**config.mk**
```make
export PLATFORM = asap7
export DESIGN_NAME = rr_arbiter
export DESIGN_NICKNAME = d
export VERILOG_FILES = /design/src/rtl/rr_arbiter.sv
export SDC_FILE = /design/constraint.sdc
export NUM_CORES = 1
export LEC_CHECK = 0
export BUFFER_PORTS_ARGS = -buffer_cell BUFx2_ASAP7_75t_R
export CAP_MARGIN = 20
export CORE_MARGIN = 2
export CORE_UTILIZATION = 50
export CORNER = BC
export DETAILED_ROUTE_END_ITERATION = 8
export PLACE_DENSITY = 0.74
export SLEW_MARGIN = 25
export SYNTH_ARGS = -nofsm -noshare
export SYNTH_HDL_FRONTEND = slang
export SYNTH_SLANG_ARGS = --single-unit
export TNS_END_PERCENT = 5
```
**constraint.sdc**
```tcl
# times in ps, capacitances in fF
create_clock -name clk_i -period 330 [get_ports clk_i]
set_input_delay 66 -clock clk_i [delete_from_list [all_inputs] [get_ports clk_i]]
set_output_delay 66 -clock clk_i [all_outputs]
set_load 2 [all_outputs]
```
**src/rtl/rr_arbiter.sv**
```systemverilog
// Round-robin arbiter: one registered grant of a shared resource among NUM_REQ requesters.
// Latency: one cycle from request to grant; back-to-back grants on a handshake, no bubble.
// Backpressure: a held grant stays frozen until res_ready_i completes the handshake.
//
// Ports:
//   clk_i, rst_ni  - clock and synchronous active-low reset
//   req_i          - request vector, bit k = requester k wants the resource
//   gnt_o          - registered one-hot grant (zero when idle)
//   gnt_idx_o      - registered binary index of the granted requester
//   gnt_valid_o    - high while a grant is held (valid towards the resource)
//   res_ready_i    - resource ready; valid & ready = handshake
//   gnt_count_o    - number of completed handshakes since reset (wraps)
module rr_arbiter #(
   parameter  int NUM_REQ = 16,
   parameter  int CNT_W   = 16,
   localparam int IDX_W   = $clog2(NUM_REQ)
) (
   input  logic               clk_i,
   input  logic               rst_ni,
   input  logic [NUM_REQ-1:0] req_i,
   output logic [NUM_REQ-1:0] gnt_o,
   output logic [IDX_W-1:0]   gnt_idx_o,
   output logic               gnt_valid_o,
   input  logic               res_ready_i,
   output logic [CNT_W-1:0]   gnt_count_o
);

   typedef enum logic {IDLE, BUSY} state_e;

   state_e             state_q, state_d;
   logic [IDX_W-1:0]   ptr_q, ptr_d;
   logic [IDX_W-1:0]   gnt_idx_q, gnt_idx_d;
   logic [NUM_REQ-1:0] gnt_q, gnt_d;
   logic [CNT_W-1:0]   cnt_q, cnt_d;

   logic [IDX_W-1:0]   next_ptr;
   logic [IDX_W-1:0]   arb_ptr;
   logic               win_vld;
   logic [IDX_W-1:0]   win_idx;
   logic               hi_vld;
   logic [IDX_W-1:0]   hi_idx;

   // Pointer that follows the current grant; wrapped explicitly so that
   // non power-of-two NUM_REQ works.
   always_comb begin
      next_ptr = '0;
      if (gnt_idx_q != IDX_W'(NUM_REQ - 1)) begin
         next_ptr = gnt_idx_q + IDX_W'(1);
      end
   end

   // While busy the only arbitration that can take effect is on a handshake,
   // which must already see the advanced pointer; this also makes the
   // just-served requester lowest priority.
   assign arb_ptr = (state_q == BUSY) ? next_ptr : ptr_q;

   // Descending scan: the last hit written is the lowest index. hi_* tracks
   // the lowest requester at or above the pointer, win_* the lowest overall
   // (used as the wrap-around fallback).
   always_comb begin
      win_vld = 1'b0;
      win_idx = '0;
      hi_vld  = 1'b0;
      hi_idx  = '0;
      for (int k = NUM_REQ - 1; k >= 0; k--) begin
         if (req_i[k]) begin
            win_vld = 1'b1;
            win_idx = IDX_W'(k);
            if (k >= int'(arb_ptr)) begin
               hi_vld = 1'b1;
               hi_idx = IDX_W'(k);
            end
         end
      end
      if (hi_vld) begin
         win_idx = hi_idx;
      end
   end

   always_comb begin
      state_d   = state_q;
      ptr_d     = ptr_q;
      gnt_idx_d = gnt_idx_q;
      gnt_d     = gnt_q;
      cnt_d     = cnt_q;
      case (state_q)
         IDLE: begin
            if (win_vld) begin
               state_d   = BUSY;
               gnt_idx_d = win_idx;
               gnt_d     = NUM_REQ'(1) << win_idx;
            end
         end
         BUSY: begin
            if (res_ready_i) begin
               cnt_d = cnt_q + CNT_W'(1);
               ptr_d = next_ptr;
               if (win_vld) begin
                  gnt_idx_d = win_idx;
                  gnt_d     = NUM_REQ'(1) << win_idx;
               end else begin
                  // Index keeps its last value when going idle.
                  state_d = IDLE;
                  gnt_d   = '0;
               end
            end
         end
         default: begin
            state_d = IDLE;
            gnt_d   = '0;
         end
      endcase
   end

   always_ff @(posedge clk_i) begin
      if (!rst_ni) begin
         state_q   <= IDLE;
         ptr_q     <= '0;
         gnt_idx_q <= '0;
         gnt_q     <= '0;
         cnt_q     <= '0;
      end else begin
         state_q   <= state_d;
         ptr_q     <= ptr_d;
         gnt_idx_q <= gnt_idx_d;
         gnt_q     <= gnt_d;
         cnt_q     <= cnt_d;
      end
   end

   assign gnt_o       = gnt_q;
   assign gnt_idx_o   = gnt_idx_q;
   assign gnt_valid_o = (state_q == BUSY);
   assign gnt_count_o = cnt_q;

endmodule
```
==> out/results.txt <==
status = finished, final reports clean
Max IR drop VDD = 3.37 mV
Adder-Cell Fraction of Synth Area = 0%
CTS buffer count = 5
Pwr Density = 10800 mW/mm²
CP Data Arrival Time = 338 ps
routability cong. = 0.594
proportion of layout cells with a drive suffix above 1 = 33.2%
num rows = 31
synthesized flop and latch total = 41
# hold bufs at CTS = 0
# fillers = 412
RSZ-0062 raised after global routing = no
most frequent cells in the layout = BUFx2 (60), INVx1 (49), DFFHQNx1 (41)
total negative slack = 0 ps
post-synthesis compound-gate area fraction = 28.6%
CTS Buffer Depth = 2
fin worst setup slack = 23.5 ps
GRT Overall Usage = 5.85%
Sink Count = 41
Mapped Cells = 321
Final period util = 92.9%
CP endpoint kind = flip-flop
CTS HTree Levels = 2
worst-margin pin slew = 78.3 ps
main combinational cell family by area after synthesis = compound AO/OA/AOI/OAI gates
XOR/XNOR share of the synthesized area = 2.16%
Chip Width = 12.7 µm
worst hold margin = 44.1 ps
Setup Fix Bufs, Post-CTS = 0
dpl hpwl = 642 µm
CTS root buf = BUFx2
Crit Path Category = reg -> reg
Final Hold Viols = 0
pre-CTS setup slack = 23.5 ps
die area = 161 µm²
slew margin rel. = 75.5%
drt total wl = 796 µm
Initial Utilization = 52.4%
IO buf count = 55
# setup viols final = 0
Antenna diodes = 0
Leakage = 26.6 nW
routed len/inst = 1.82 µm
die height = 12.7 µm
worst skew pair latency = 40 ps
synthesis-to-layout area growth = 16.5%
nets = 394
post-synthesis simple-gate area fraction = 28.1%
DR vias = 3069
Core ar. = 72.3 µm²
vias in the first global route = 2837
Ys Warns = 1
synthesized area = 37.9 µm²
Detail Route Antenna Nets = 0
crit-path max FO = 9
M4 wire length = 76 µm
worst min path class = reg -> reg
Worst EP required = 361 ps
CTS tree = done
most common cell after layout, fill and taps aside = BUFx2
fin crit period = 307 ps
Final Max Tran Viols = 0
CTS clk-pin slew, worst paths = 28 ps
Top Ports = 56
Setup crit start kind = flip-flop
share of the yosys chip area belonging to registers = 31.6%
worst clock skew = 3.37 ps
synth unique cells = 34
# resized after CTS = 0
routed wl M3 = 375 µm
Avg Cell Area, Syn = 0.118 µm²
grt ovf = 0
DRC = 0
Pre-Repair DR Iteration Count = 4
fmax = 3260 MHz
vias per inst = 7.01
Max Cap Viol = 0
M2 WL = 314 µm
largest net degree at the start of global routing = 31
First DRT Iteration DRCs = 87
first-pass GRT wire length = 1.30 mm
Post-Syn Nets = 340
## cell type report
cell class | count | area, µm² | share of cell area [%]
multi-input cells | 212 | 22.3 | 50.6
flip-flops and latches | 41 | 12.0 | 27.1
repair buffers | 64 | 4.80 | 10.9
inverters | 51 | 2.26 | 5.12
well taps | 62 | 1.81 | 4.10
clock buffers | 7 | 0.919 | 2.08
clock inverters | 1 | 0.0729 | 0.165
## logic make-up after synthesis
group / after synthesis
AO/OA/AOI/OAI: 91
XOR/XNOR: 5
flip-flops: 41
buffers and inverters: 68
AND/OR/NAND/NOR: 116
## sequential cells by signal (all words and copies together) (netlist names)
register and flops:
gnt_count_o 16, gnt_idx_o 4, gnt_o 16, gnt_valid_o 1, ptr_q 4
## worst max-delay path, cell delays in order (launching register included)
cell and delay (ps):
DFFHQNx1 58, NOR3x1 31, OR3x1 30, AND3x1 26
OA211x2 39, OR3x1 29, NOR2x1 12, AO32x1 23
AO21x2 22, OA211x2 23
## metal layers
metal	vias up	GRT usage [%]	share of wire, %
M7	-	0	0
M5	0	1.52	3.8
M3	173	11.4	47
M6	0	0	0
M1	1238	-	-
M4	40	2.06	9.5
M2	1618	13.3	39
## synth_stat cells (all sizes together)
cell type / count / area (µm²)
AND2: 9 / 0.846
AND3: 23 / 2.01
AND4: 3 / 0.306
AND5: 1 / 0.117
AO21: 18 / 1.60
AO221: 4 / 0.583
AO32: 22 / 2.57
AOI21: 11 / 1.28
AOI211: 4 / 0.700
AOI221: 4 / 0.816
BUF: 17 / 1.34
DFFHQN: 41 / 12.0
INV: 51 / 2.26
NAND2: 25 / 2.19
NAND3: 2 / 0.321
NOR2: 13 / 1.14
NOR3: 1 / 0.160
OA21: 9 / 0.919
OA211: 10 / 1.17
OA222: 1 / 0.175
OA31: 1 / 0.219
OAI21: 7 / 0.816
OR2: 15 / 1.31
OR3: 17 / 1.49
OR4: 4 / 0.408
OR5: 3 / 0.350
XNOR2: 4 / 0.656
XOR2: 1 / 0.160
## final timing paths
| check | from | endpoint | slack, ps | cells past startpoint |
|---|---|---|---|---|
| setup / recovery | gnt_idx_o[2] | gnt_idx_o[1] | 23 | 9 |
| hold / removal | gnt_o[6] | gnt_o[6] | 44 | 2 |
| setup reg to reg | gnt_idx_o[2] | gnt_idx_o[1] | 23 | 9 |
| hold reg to reg | gnt_o[6] | gnt_o[6] | 44 | 2 |
## power breakdown
group / switching (W) / total (W) / internal, W
Sequential: 0.00000738 / 0.000206 / 0.000199
Combinational: 0.0000773 / 0.000137 / 0.0000594
Clock: 0.0000643 / 0.000134 / 0.0000698
Total: 0.000149 / 0.000477 / 0.000328
## per-stage QoR
stage	cells	instance area, µm²	power (W)	util (%)
final	438	44.1	0.000477	61.0
after global routing	438	44.1	0.000491	61.0
after CTS	438	44.1	0.000479	61.0
after detailed placement	430	43.1	0.000350	59.6
after global placement	430	43.1	0.000349	59.6
after floorplan	321	37.9	0.000324	-
Power figures use the tool's default switching activity.
